**config.mk**
```make
export PLATFORM = ihp-sg13g2
export DESIGN_NAME = trdb_ctrl_regs
export DESIGN_NICKNAME = d
export VERILOG_FILES = /design/src/rtl/trdb_ctrl_regs.sv
export SDC_FILE = /design/constraint.sdc
export NUM_CORES = 1
export LEC_CHECK = 0
export BUFFER_PORTS_ARGS = -buffer_cell sg13g2_buf_4
export CAP_MARGIN = 20
export CORE_ASPECT_RATIO = 0.6
export CORE_UTILIZATION = 40
export DETAILED_ROUTE_END_ITERATION = 10
export SLEW_MARGIN = 20
export SYNTH_ARGS = -nofsm -noshare
export SYNTH_HDL_FRONTEND = slang
export SYNTH_SLANG_ARGS = --single-unit
```
**constraint.sdc**
```tcl
create_clock -name clk_i -period 2.7 [get_ports clk_i]
set_input_delay 0.405 -clock clk_i [delete_from_list [all_inputs] [get_ports clk_i]]
set_output_delay 0.405 -clock clk_i [all_outputs]
set_load 0.005 [all_outputs]
```
**src/rtl/trdb_ctrl_regs.sv**
```systemverilog
// Trace encoder control/status register block: per-channel CTRL/STATUS/ON_COUNT
// registers behind a single-cycle bus, plus a trace-enable FSM with a drain window.
module trdb_ctrl_regs #(
    parameter int NCH          = 2,
    parameter int ADDR_W       = 8,
    parameter int DRAIN_CYCLES = 4
) (
    input  logic              clk_i,
    input  logic              rst_i,
    input  logic              req_i,
    input  logic              we_i,
    input  logic [ADDR_W-1:0] addr_i,
    input  logic [31:0]       wdata_i,
    output logic              rvalid_o,
    output logic [31:0]       rdata_o,
    output logic              err_o,
    input  logic [NCH-1:0]    trace_req_on_i,
    input  logic [NCH-1:0]    trace_req_off_i,
    output logic [NCH-1:0]    trace_enable_o,
    output logic [NCH-1:0]    trace_activated_o,
    output logic [NCH-1:0]    clk_en_o,
    output logic [NCH-1:0]    nocontext_o,
    output logic [NCH-1:0]    notime_o,
    output logic [NCH-1:0]    delta_address_o,
    output logic [NCH-1:0]    full_address_o,
    output logic              encoder_mode_o
);

    localparam int CHW  = ADDR_W - 4;
    localparam int IDXW = (NCH > 1) ? $clog2(NCH) : 1;
    localparam int CNTW = (DRAIN_CYCLES > 1) ? $clog2(DRAIN_CYCLES) : 1;
    localparam logic [CNTW-1:0] DRAIN_LOAD = CNTW'(DRAIN_CYCLES - 1);

    localparam logic [1:0] S_IDLE    = 2'd0;
    localparam logic [1:0] S_ARMED   = 2'd1;
    localparam logic [1:0] S_TRACING = 2'd2;
    localparam logic [1:0] S_DRAIN   = 2'd3;

    logic [CHW-1:0]  w_chan;
    logic [1:0]      w_reg;
    logic [IDXW-1:0] w_idx;
    logic            w_err;
    logic [31:0]     w_rd;
    logic [31:0]     w_ctrl_rd   [NCH];
    logic [31:0]     w_status_rd [NCH];
    logic [31:0]     w_count_rd  [NCH];
    logic            w_unused;

    assign w_chan   = addr_i[ADDR_W-1:4];
    assign w_reg    = addr_i[3:2];
    assign w_idx    = w_chan[IDXW-1:0];
    assign w_err    = ({1'b0, w_chan} >= (CHW+1)'(NCH)) || (w_reg == 2'd3);
    assign w_unused = ^{addr_i[1:0], wdata_i[31:6]};

    assign encoder_mode_o = 1'b0;

    for (genvar c = 0; c < NCH; c++) begin : g_ch
        logic            w_sel, w_wr_ctrl, w_wr_stat, w_wr_cnt;
        logic            w_on_eff, w_off, w_start;
        logic            r_activate, r_nocontext, r_notime, r_delta, r_full;
        logic            r_on_seen, r_off_seen;
        logic [1:0]      r_state;
        logic [CNTW-1:0] r_drain;
        logic [15:0]     r_on_count;

        assign w_sel     = req_i & ~w_err & (w_idx == IDXW'(c));
        assign w_wr_ctrl = w_sel & we_i & (w_reg == 2'd0);
        assign w_wr_stat = w_sel & we_i & (w_reg == 2'd1);
        assign w_wr_cnt  = w_sel & we_i & (w_reg == 2'd2);
        // A CTRL write with bit1 set acts as a software trigger in that same cycle.
        assign w_on_eff  = trace_req_on_i[c] | (w_wr_ctrl & wdata_i[1]);
        assign w_off     = trace_req_off_i[c];
        assign w_start   = (r_state == S_ARMED) & r_activate & w_on_eff & ~w_off;

        always_ff @(posedge clk_i or posedge rst_i) begin
            if (rst_i) begin
                r_activate  <= 1'b1;
                r_nocontext <= 1'b1;
                r_notime    <= 1'b1;
                r_delta     <= 1'b1;
                r_full      <= 1'b0;
            end else if (w_wr_ctrl) begin
                r_activate  <= wdata_i[0];
                r_nocontext <= wdata_i[2];
                r_notime    <= wdata_i[3];
                r_delta     <= wdata_i[4];
                r_full      <= wdata_i[5];
            end
        end

        // The FSM sees the CTRL value from before any write landing this cycle.
        always_ff @(posedge clk_i or posedge rst_i) begin
            if (rst_i) begin
                r_state <= S_IDLE;
                r_drain <= '0;
            end else begin
                case (r_state)
                    S_IDLE: begin
                        if (r_activate) r_state <= S_ARMED;
                    end
                    S_ARMED: begin
                        if (!r_activate)  r_state <= S_IDLE;
                        else if (w_start) r_state <= S_TRACING;
                    end
                    S_TRACING: begin
                        if (w_off || !r_activate) begin
                            r_state <= S_DRAIN;
                            r_drain <= DRAIN_LOAD;
                        end
                    end
                    default: begin
                        if (r_drain == '0) r_state <= r_activate ? S_ARMED : S_IDLE;
                        else               r_drain <= r_drain - 1'b1;
                    end
                endcase
            end
        end

        always_ff @(posedge clk_i or posedge rst_i) begin
            if (rst_i) begin
                r_on_seen  <= 1'b0;
                r_off_seen <= 1'b0;
                r_on_count <= '0;
            end else begin
                r_on_seen  <= w_on_eff | (r_on_seen  & ~(w_wr_stat & wdata_i[2]));
                r_off_seen <= w_off    | (r_off_seen & ~(w_wr_stat & wdata_i[3]));
                if (w_wr_cnt)
                    r_on_count <= '0;
                else if (w_start && (r_on_count != 16'hFFFF))
                    r_on_count <= r_on_count + 16'd1;
            end
        end

        assign w_ctrl_rd[c]   = {26'd0, r_full, r_delta, r_notime, r_nocontext, 1'b0, r_activate};
        assign w_status_rd[c] = {28'd0, r_off_seen, r_on_seen, r_state};
        assign w_count_rd[c]  = {16'd0, r_on_count};

        assign trace_enable_o[c]    = (r_state == S_TRACING);
        assign clk_en_o[c]          = (r_state != S_IDLE);
        assign trace_activated_o[c] = r_activate;
        assign nocontext_o[c]       = r_nocontext;
        assign notime_o[c]          = r_notime;
        assign delta_address_o[c]   = r_delta & ~r_full;
        assign full_address_o[c]    = r_full;
    end

    always_comb begin
        w_rd = '0;
        if (req_i && !we_i && !w_err) begin
            case (w_reg)
                2'd0:    w_rd = w_ctrl_rd[w_idx];
                2'd1:    w_rd = w_status_rd[w_idx];
                2'd2:    w_rd = w_count_rd[w_idx];
                default: w_rd = '0;
            endcase
        end
    end

    always_ff @(posedge clk_i or posedge rst_i) begin
        if (rst_i) begin
            rvalid_o <= 1'b0;
            err_o    <= 1'b0;
            rdata_o  <= '0;
        end else begin
            rvalid_o <= req_i;
            err_o    <= req_i & w_err;
            rdata_o  <= w_rd;
        end
    end

endmodule

```
==> results of run 1 <==
==> worst max-delay path, delay by kind of cell, from the launching register on <==
kind,cells,cell delay (ns)
simple gates,3,0.97
flops,1,0.25
mux,1,0.23
==> metrics by stage <==
step	power, W	utilization	instance area (sq um)	std cells
final	0.00330	0.490	8720	528
after global routing	0.00343	0.490	8720	528
after CTS	0.00332	0.490	8720	528
after detailed placement	0.00205	0.446	7930	503
after global placement	0.00203	0.446	7930	503
after floorplan	0.00193	-	7440	477
==> power groups by stage <==
stage,Combinational (W),Sequential (W),Clock (W)
floorplan,0.000291,0.00164,0
global placement,0.000346,0.00168,0
detailed placement,0.000356,0.00169,0
CTS,0.000358,0.00168,0.00128
global route,0.000404,0.00170,0.00133
finish,0.000360,0.00168,0.00126
==> Yosys cell counts, drive strengths merged (2+ instances only) <==
master	instances	area, sq um
a21oi	40	390
buf	59	504
nand3b	4	50.8
a22oi	7	75.9
a21o	6	76.2
dfrbpq	72	3530
nand4	14	152
nor2	27	196
or3	10	127
o21ai	41	372
mux2	14	254
nand2b	11	99.8
nand3	12	109
mux4	2	76.2
nor2b	14	127
nand2	35	258
nor3	16	152
or2	7	63.5
inv	27	147
and2	9	83.5
nor4	5	76.2
a221oi	9	131
or4	7	102
and3	3	38.1
and4	9	131
==> worst min path at each step <==
stage	startpoint	endpoint	slack (ns)	cells past startpoint
floorplan	g_ch[0].r_nocontext	g_ch[0].r_nocontext	0.26	2
global placement	g_ch[0].r_notime	g_ch[0].r_notime	0.27	2
detailed placement	g_ch[0].r_notime	g_ch[0].r_notime	0.28	2
CTS	req_i	rvalid_o	0.20	1
global route	req_i	rvalid_o	0.21	1
finish	req_i	rvalid_o	0.22	1
==> state kept, by name, summed over array words and instances, names as in the netlist, 4 cells and up <==
name             flops
g_ch.r_drain         4
g_ch.r_on_count     32
g_ch.r_state         4
rdata_o             16
==> area by class of cell <==
type	instances	area [sq um]	area share
clock buffers	17	749	0.0859
clock inverters	8	43.5	0.00499
repair buffers	85	989	0.113
inverters	27	147	0.0169
tie cells	17	123	0.0141
flip-flops and latches	72	3530	0.404
multi-input cells	302	3140	0.360
==> cell families (layout without fill, tap and decap cells) <==
| family | Yosys count | count (layout) |
|---|---|---|
| muxes | 16 | 16 |
| buffers and inverters | 86 | 137 |
| DFF | 72 | 72 |
| and+or+nand+nor | 183 | 183 |
| AOI/OAI and AO/OA | 103 | 103 |
| other | 1 | 17 |
==> layer usage <==
metal	up-vias	wire length (um)
Metal1	1764	-
Metal2	1580	6960
Metal3	75	7390
Metal4	0	337
Metal5	-	0
==> impl_summary.log, run 1 <==
INFO  metric maxSlewHeadroom = 0.845
INFO  metric slew_viol_final = 0
INFO  metric post-place-ws = 0.890 ns
INFO  metric antenna_found_initial = 0
INFO  metric cell_breakdown_of_the_critical_path = and4_1 -> nand4_1 -> nor4_1 -> mux2_1
INFO  metric worst_r2r_startpoint = g_ch[1].r_on_count[0]
INFO  metric number_of_clock_sinks = 72
INFO  metric fmaxAchievable = 638 MHz
INFO  metric global_route.usage.total = 0.0699
INFO  metric hold_class = input pin to flop
INFO  metric switching_share = 0.198
INFO  metric fp.dieW = 210 um
INFO  metric vias_per_cell = 6.48
INFO  metric sequential_share_of_power = 0.508
INFO  metric most-common-layout-cells = 72 x sg13g2_dfrbpq_1, 51 x sg13g2_buf_4, 41 x sg13g2_o21ai_1, 35 x sg13g2_a21oi_1, 35 x sg13g2_inv_1
INFO  metric max_slew.worst_pin.slew = 0.388 ns
INFO  metric drc = 0
INFO  metric synth-seq-area-share = 0.481
INFO  metric layout_worst_path_cycle_share = 0.580
INFO  metric synth_simple_gate_area_frac = 0.241
INFO  metric tritoncts.num_buffers = 17
INFO  metric gr-max-usage-layer = Metal2
INFO  metric ant_nets = 0
INFO  metric antenna_cells_inserted = 0
INFO  metric ys_warn_count = 1
INFO  metric fp.dieArea = 29300 sq um
INFO  metric synth-compound-area-share = 0.143
INFO  metric crit_path_start = g_ch[1].r_on_count[0]
INFO  metric muxShareOfSynthArea = 0.0451
INFO  metric hold_violations = 0
INFO  metric cts_tree = built
INFO  metric r2r_end = g_ch[1].r_on_count[12]
INFO  metric comb_power_share = 0.109
INFO  metric drive_gt1_frac = 0.150
INFO  metric global_route.usage.metal3 = 0.125
INFO  metric r2r.worst_path.cells = 4
INFO  metric status = finished, violations left
INFO  metric slowest_stage_delay_on_critical_path = 0.37 ns
INFO  metric grt_use_metal2 = 0.158
INFO  metric p_int = 0.00265 W
INFO  metric clock_tree.root_cell = sg13g2_buf_8
INFO  metric worstPathRequired = 2.88 ns
INFO  metric timing.max_cap.violations = 0
INFO  metric synthesis.instances = 461
INFO  metric syn_avg_cell_area = 15.9 sq um
INFO  metric floorplan.core_area = 17800 sq um
INFO  metric clkTransAtPathRegs = 0.03 ns
INFO  metric grt.metal4_usage = 0
INFO  metric violated_checks = fanout limit
INFO  metric timing.critical_path.to = g_ch[1].r_on_count[12]
INFO  metric cts.repair_timing.setup_buffer_count = 0
INFO  metric dr.pass1.iters = 4
INFO  metric worstPathArrival = 1.75 ns
INFO  metric postRouteWirelength = 14700 um
INFO  metric dp_hpwl = 11600 um
INFO  metric fin_crit = 1.57 ns
INFO  metric yosys.area_share.xor_xnor = 0
INFO  metric worst_path_max_delay_cell = sg13g2_nand4_1
INFO  metric routedWlPerCell = 27.8 um
INFO  metric yosys.cell_types.count = 34
INFO  metric power.static_leakage = 617 nW
INFO  metric core.rowCount = 27
INFO  metric layout_skew = 0.00820 ns
INFO  metric fillers = 1040
INFO  metric htreeDepth = 4
INFO  metric fin_nets = 570
INFO  metric grt_max_degree = 17
INFO  metric worst_slack = 1.13 ns
INFO  metric fp.dieH = 140 um
INFO  metric place.gp.congestion = 0.527
INFO  metric drt_iter0_markers = 170
INFO  metric fin_setup_tns = 0 ns
INFO  metric io-pin-count = 97
INFO  metric clkLatencyLatePin = 0.30 ns
INFO  metric ys_dominant_reg_cell = sg13g2_dfrbpq_1
INFO  metric hold_fix_buffers_cts = 0
INFO  metric critical_path.max_fanout = 7
INFO  metric grt_remaining_overflow = 0
INFO  metric r2r_slack = 1.13 ns
INFO  metric first_global_vias = 3612
INFO  metric power_density = 379 nW/um^2
INFO  metric grt_first_pass_wirelength = 23500 um
INFO  metric vdd_ir_drop_max = 3.88 mV
INFO  metric cts_resizes = 0
INFO  metric mappedNetlistArea = 7330 sq um
INFO  metric route.vias.total = 3419
INFO  metric crit_path_end_kind = flop
INFO  metric final_worst_hold_slack = 0.215 ns
INFO  metric areaGrowthSynthToFinish = 19.0%
INFO  metric timing.final.setup_violations = 0
INFO  metric register_bit_count_reported_by_yosys = 72
INFO  metric io_buffers = 51
INFO  metric power_switching = 0.000654 W
INFO  metric max-clock-path-buffers = 2
INFO  metric criticalPathCategory = flop to flop
INFO  metric timing.critical_path.from_type = flop
INFO  metric final_common_cell = sg13g2_dfrbpq_1
INFO  metric setup_repair_after_global_routing_missed_its_margin = no
INFO  metric max_fanout_violation_count = 1
INFO  metric initial_core_util = 0.412
INFO  metric synth_comb_area_leader = simple AND/OR/NAND/NOR gates
INFO  metric num_tap_cells = 0
INFO  metric share_clk_of_total_power = 0.383
No activity file was read; power rests on OpenSTA's default activity.
==> run 2: changes to the inputs <==
==> constraint.sdc (replaced) <==
create_clock -name clk_i -period 1.4 [get_ports clk_i]
set_input_delay 0.21 -clock clk_i [delete_from_list [all_inputs] [get_ports clk_i]]
set_output_delay 0.21 -clock clk_i [all_outputs]
set_load 0.005 [all_outputs]
==> run 2 against run 1 <==
Cell count up 7.4%. Cell area up 3.8%. Utilization up 1.9 points. Non-clock buffer count up 39. Highest routed layer is now Metal5. Clock-buffer cell count unchanged. Sequential power up 89%. Maximum frequency up 19%. Sequential cell count unchanged. Critical path type unchanged. Setup slack worse by 1.1 ns. The flow still finishes with violations (fanout limit).
==> impl_summary.log, run 2 (same netlist as run 1, synthesis figures left out) <==
INFO  metric top_register = g_ch.r_on_count
INFO  metric detailroute.wirelength.metal3 = 7660 um (+3.7%)
INFO  metric fin_crit = 1.32 ns (-0.248 ns)
INFO  metric fin_nets = 609 (+6.8%)
INFO  metric clkLatencyLatePin = 0.30 ns (about the same)
INFO  metric grt_remaining_overflow = 0 (unchanged)
INFO  metric status = finished, violations left
INFO  metric wl_metal2 = 7520 um (+8.0%)
INFO  metric largest_register_ffs = 32 (unchanged)
INFO  metric filler_free_cell_count_of_the_finished_design = 567 (+7.4%)
INFO  metric violated_checks = fanout limit
INFO  metric timing.critical_path.from_type = flop
INFO  metric power_density = 714 nW/um^2 (+89%)
INFO  metric slew_viol_final = 0 (unchanged)
INFO  metric hold_class = input pin to flop
INFO  metric dp_hpwl = 12200 um (+4.5%)
INFO  metric hold_violations = 0 (unchanged)
INFO  metric r2r_end = g_ch[1].r_on_count[3]
INFO  metric most-common-layout-cells = 72 x sg13g2_dfrbpq_1, 58 x sg13g2_buf_1, 53 x sg13g2_buf_4, 41 x sg13g2_o21ai_1, 35 x sg13g2_a21oi_1
INFO  metric worst_r2r_startpoint = g_ch[1].r_on_count[3]
INFO  metric critical_path.max_fanout = 4 (-3)
INFO  metric core.rowCount = 27 (unchanged)
INFO  metric setup_repair_after_global_routing_missed_its_margin = no
INFO  metric place.gp.congestion = 0.529 (+0.42%)
INFO  metric drt_iter0_markers = 230 (+35%)
INFO  metric criticalPathCategory = flop to flop
INFO  metric antenna_cells_inserted = 0 (unchanged)
INFO  metric power.static_leakage = 611 nW (-0.95%)
INFO  metric hold_start = req_i
INFO  metric initial_core_util = 0.412 (unchanged)
INFO  metric layout_skew = 0.00364 ns (-0.00456 ns)
INFO  metric num_tap_cells = 0 (unchanged)
INFO  metric multi_input_logic_area = 3150 sq um (+0.23%)
INFO  metric cts_tree = built
INFO  metric areaGrowthSynthToFinish = 23.6%
INFO  metric ant_nets = 0 (unchanged)
INFO  metric route.vias.total = 3535 (+3.4%)
INFO  metric fp.dieArea = 29300 sq um (unchanged)
INFO  metric fin_total_pwr = 0.00647 W (+96%)
INFO  metric fp.dieW = 210 um (unchanged)
INFO  metric r2r_slack = 0.08 ns (-1.05 ns)
INFO  metric drive_gt1_frac = 0.166 (+0.0162)
INFO  metric final_common_cell = sg13g2_dfrbpq_1
INFO  metric maxSlewHeadroom = 0.902 (+0.0573)
INFO  metric clkTransAtPathRegs = 0.03 ns (about the same)
INFO  metric fmaxAchievable = 758 MHz (+19%)
INFO  metric timing.max_cap.violations = 0 (unchanged)
INFO  metric drc = 0 (unchanged)
INFO  metric vias_per_cell = 6.23 (-3.7%)
INFO  metric max-clock-path-buffers = 2 (unchanged)
INFO  metric grt_first_pass_wirelength = 23900 um (+1.3%)
INFO  metric htreeDepth = 4 (unchanged)
INFO  metric worst_hold_path.endpoint = err_o
INFO  metric first_global_vias = 3663 (+1.4%)
INFO  metric routedWlPerCell = 27.2 um (-2.1%)
INFO  metric global_route.usage.total = 0.0723 (+0.00236)
INFO  metric antenna_found_initial = 0 (unchanged)
INFO  metric largest_registers = g_ch.r_on_count x32, rdata_o x16
INFO  metric worstPathRequired = 1.58 ns (-1.30 ns)
INFO  metric fillers = 974 (-6.3%)
INFO  metric number_of_clock_sinks = 72 (unchanged)
INFO  metric timing.hold.worst_path_depth = 3 (+2)
INFO  metric post-place-ws = -0.0333 ns (-0.923 ns)
INFO  metric timing.final.setup_violations = 0 (unchanged)
INFO  metric fp.dieH = 140 um (unchanged)
INFO  metric worst_slack = 0.0810 ns (-1.05 ns)
INFO  metric cell_count_after_placement = 538 (+7.0%)
INFO  metric r2r.worst_path.cells = 6 (+2)
INFO  metric tritoncts.num_buffers = 17 (unchanged)
INFO  metric dr.pass1.iters = 4 (unchanged)
INFO  metric clock_tree.root_cell = sg13g2_buf_8
INFO  metric io_buffers = 51 (unchanged)
INFO  metric vdd_ir_drop_max = 18.1 mV (+370%)
INFO  metric max_slew.worst_pin.slew = 0.245 ns (-0.144 ns)
INFO  metric max_fanout_violation_count = 1 (unchanged)
INFO  metric layout_worst_path_cycle_share = 0.942 (+0.362)
INFO  metric sequential_cell_area = 3530 sq um (unchanged)
INFO  metric worstPathArrival = 1.50 ns (-0.25 ns)
INFO  metric dr_wl_metal4 = 240 um (-29%)
INFO  metric crit_path_end_kind = flop
INFO  metric grt_max_degree = 17 (unchanged)
INFO  metric topRoutingLayerUsed = Metal5
INFO  metric io-pin-count = 97 (unchanged)
INFO  metric postRouteWirelength = 15400 um (+5.2%)
INFO  metric floorplan.core_area = 17800 sq um (unchanged)
==> run 2: area by class of cell <==
class                   count  share of cell area
flip-flops and latches     72               0.390
tie cells                  17              0.0136
clock inverters             8             0.00481
inverters                  27              0.0164
multi-input cells         302               0.348
repair buffers            124               0.145
clock buffers              17              0.0827
==> run 2: what timing repair did <==
action / CTS / global route
setup endpoints to repair: 0 / 16
gates resized for setup: 0 / 1
endpoints found under the hold margin: 0 / 1
hold buffers: 0 / 1
setup buffers: 0 / 3
==> run 2: how the worst max path moves through the flow <==
stage | cells after the start | to | from | slack [ns]
4_1_cts | 6 | g_ch[0].r_on_count[4] | g_ch[0].r_state[1] | 0.03
6_report | 6 | g_ch[1].r_on_count[3] | g_ch[1].r_on_count[3] | 0.08
3_5_place_dp | 8 | g_ch[0].r_on_count[0] | addr_i[5] | -0.03
3_3_place_gp | 8 | g_ch[0].r_on_count[13] | trace_req_off_i[0] | 0.02
5_1_grt | 6 | g_ch[1].r_on_count[5] | g_ch[1].r_on_count[3] | 0.008
2_1_floorplan | 8 | g_ch[0].r_on_count[3] | addr_i[2] | 0.05
==> run 2: worst max-delay path, stage by stage, from the launching register on <==
cell and delay (ns):
sg13g2_dfrbpq_1 0.21, sg13g2_and4_1 0.22, sg13g2_nand4_1 0.22, sg13g2_buf_1 0.15, sg13g2_or2_1 0.16, sg13g2_nand4_1 0.08
sg13g2_mux2_1 0.16
==> run 2: stage by stage <==
step           TNS (ns)   util  hold slack [ns]  instance area, sq um
4_1_cts               0  0.507          0.00740                  9010
6_report              0  0.509           0.0641                  9060
2_1_floorplan         0      -            0.242                  7440
3_3_place_gp          0  0.462            0.274                  8220
5_1_grt               0  0.509           0.0554                  9060
3_5_place_dp     -0.160  0.462            0.283                  8220
==> run 2: power by group <==
part	switching, W	internal [W]
clock network	0.000727	0.00173
logic	0.000470	0.000372
registers	0.000114	0.00306
total	0.00131	0.00515
==> run 2: per-layer routing <==
layer,GRT usage,vias up
Metal5,0,-
Metal3,0.130,63
Metal2,0.162,1637
Metal4,0,2
Metal1,-,1833
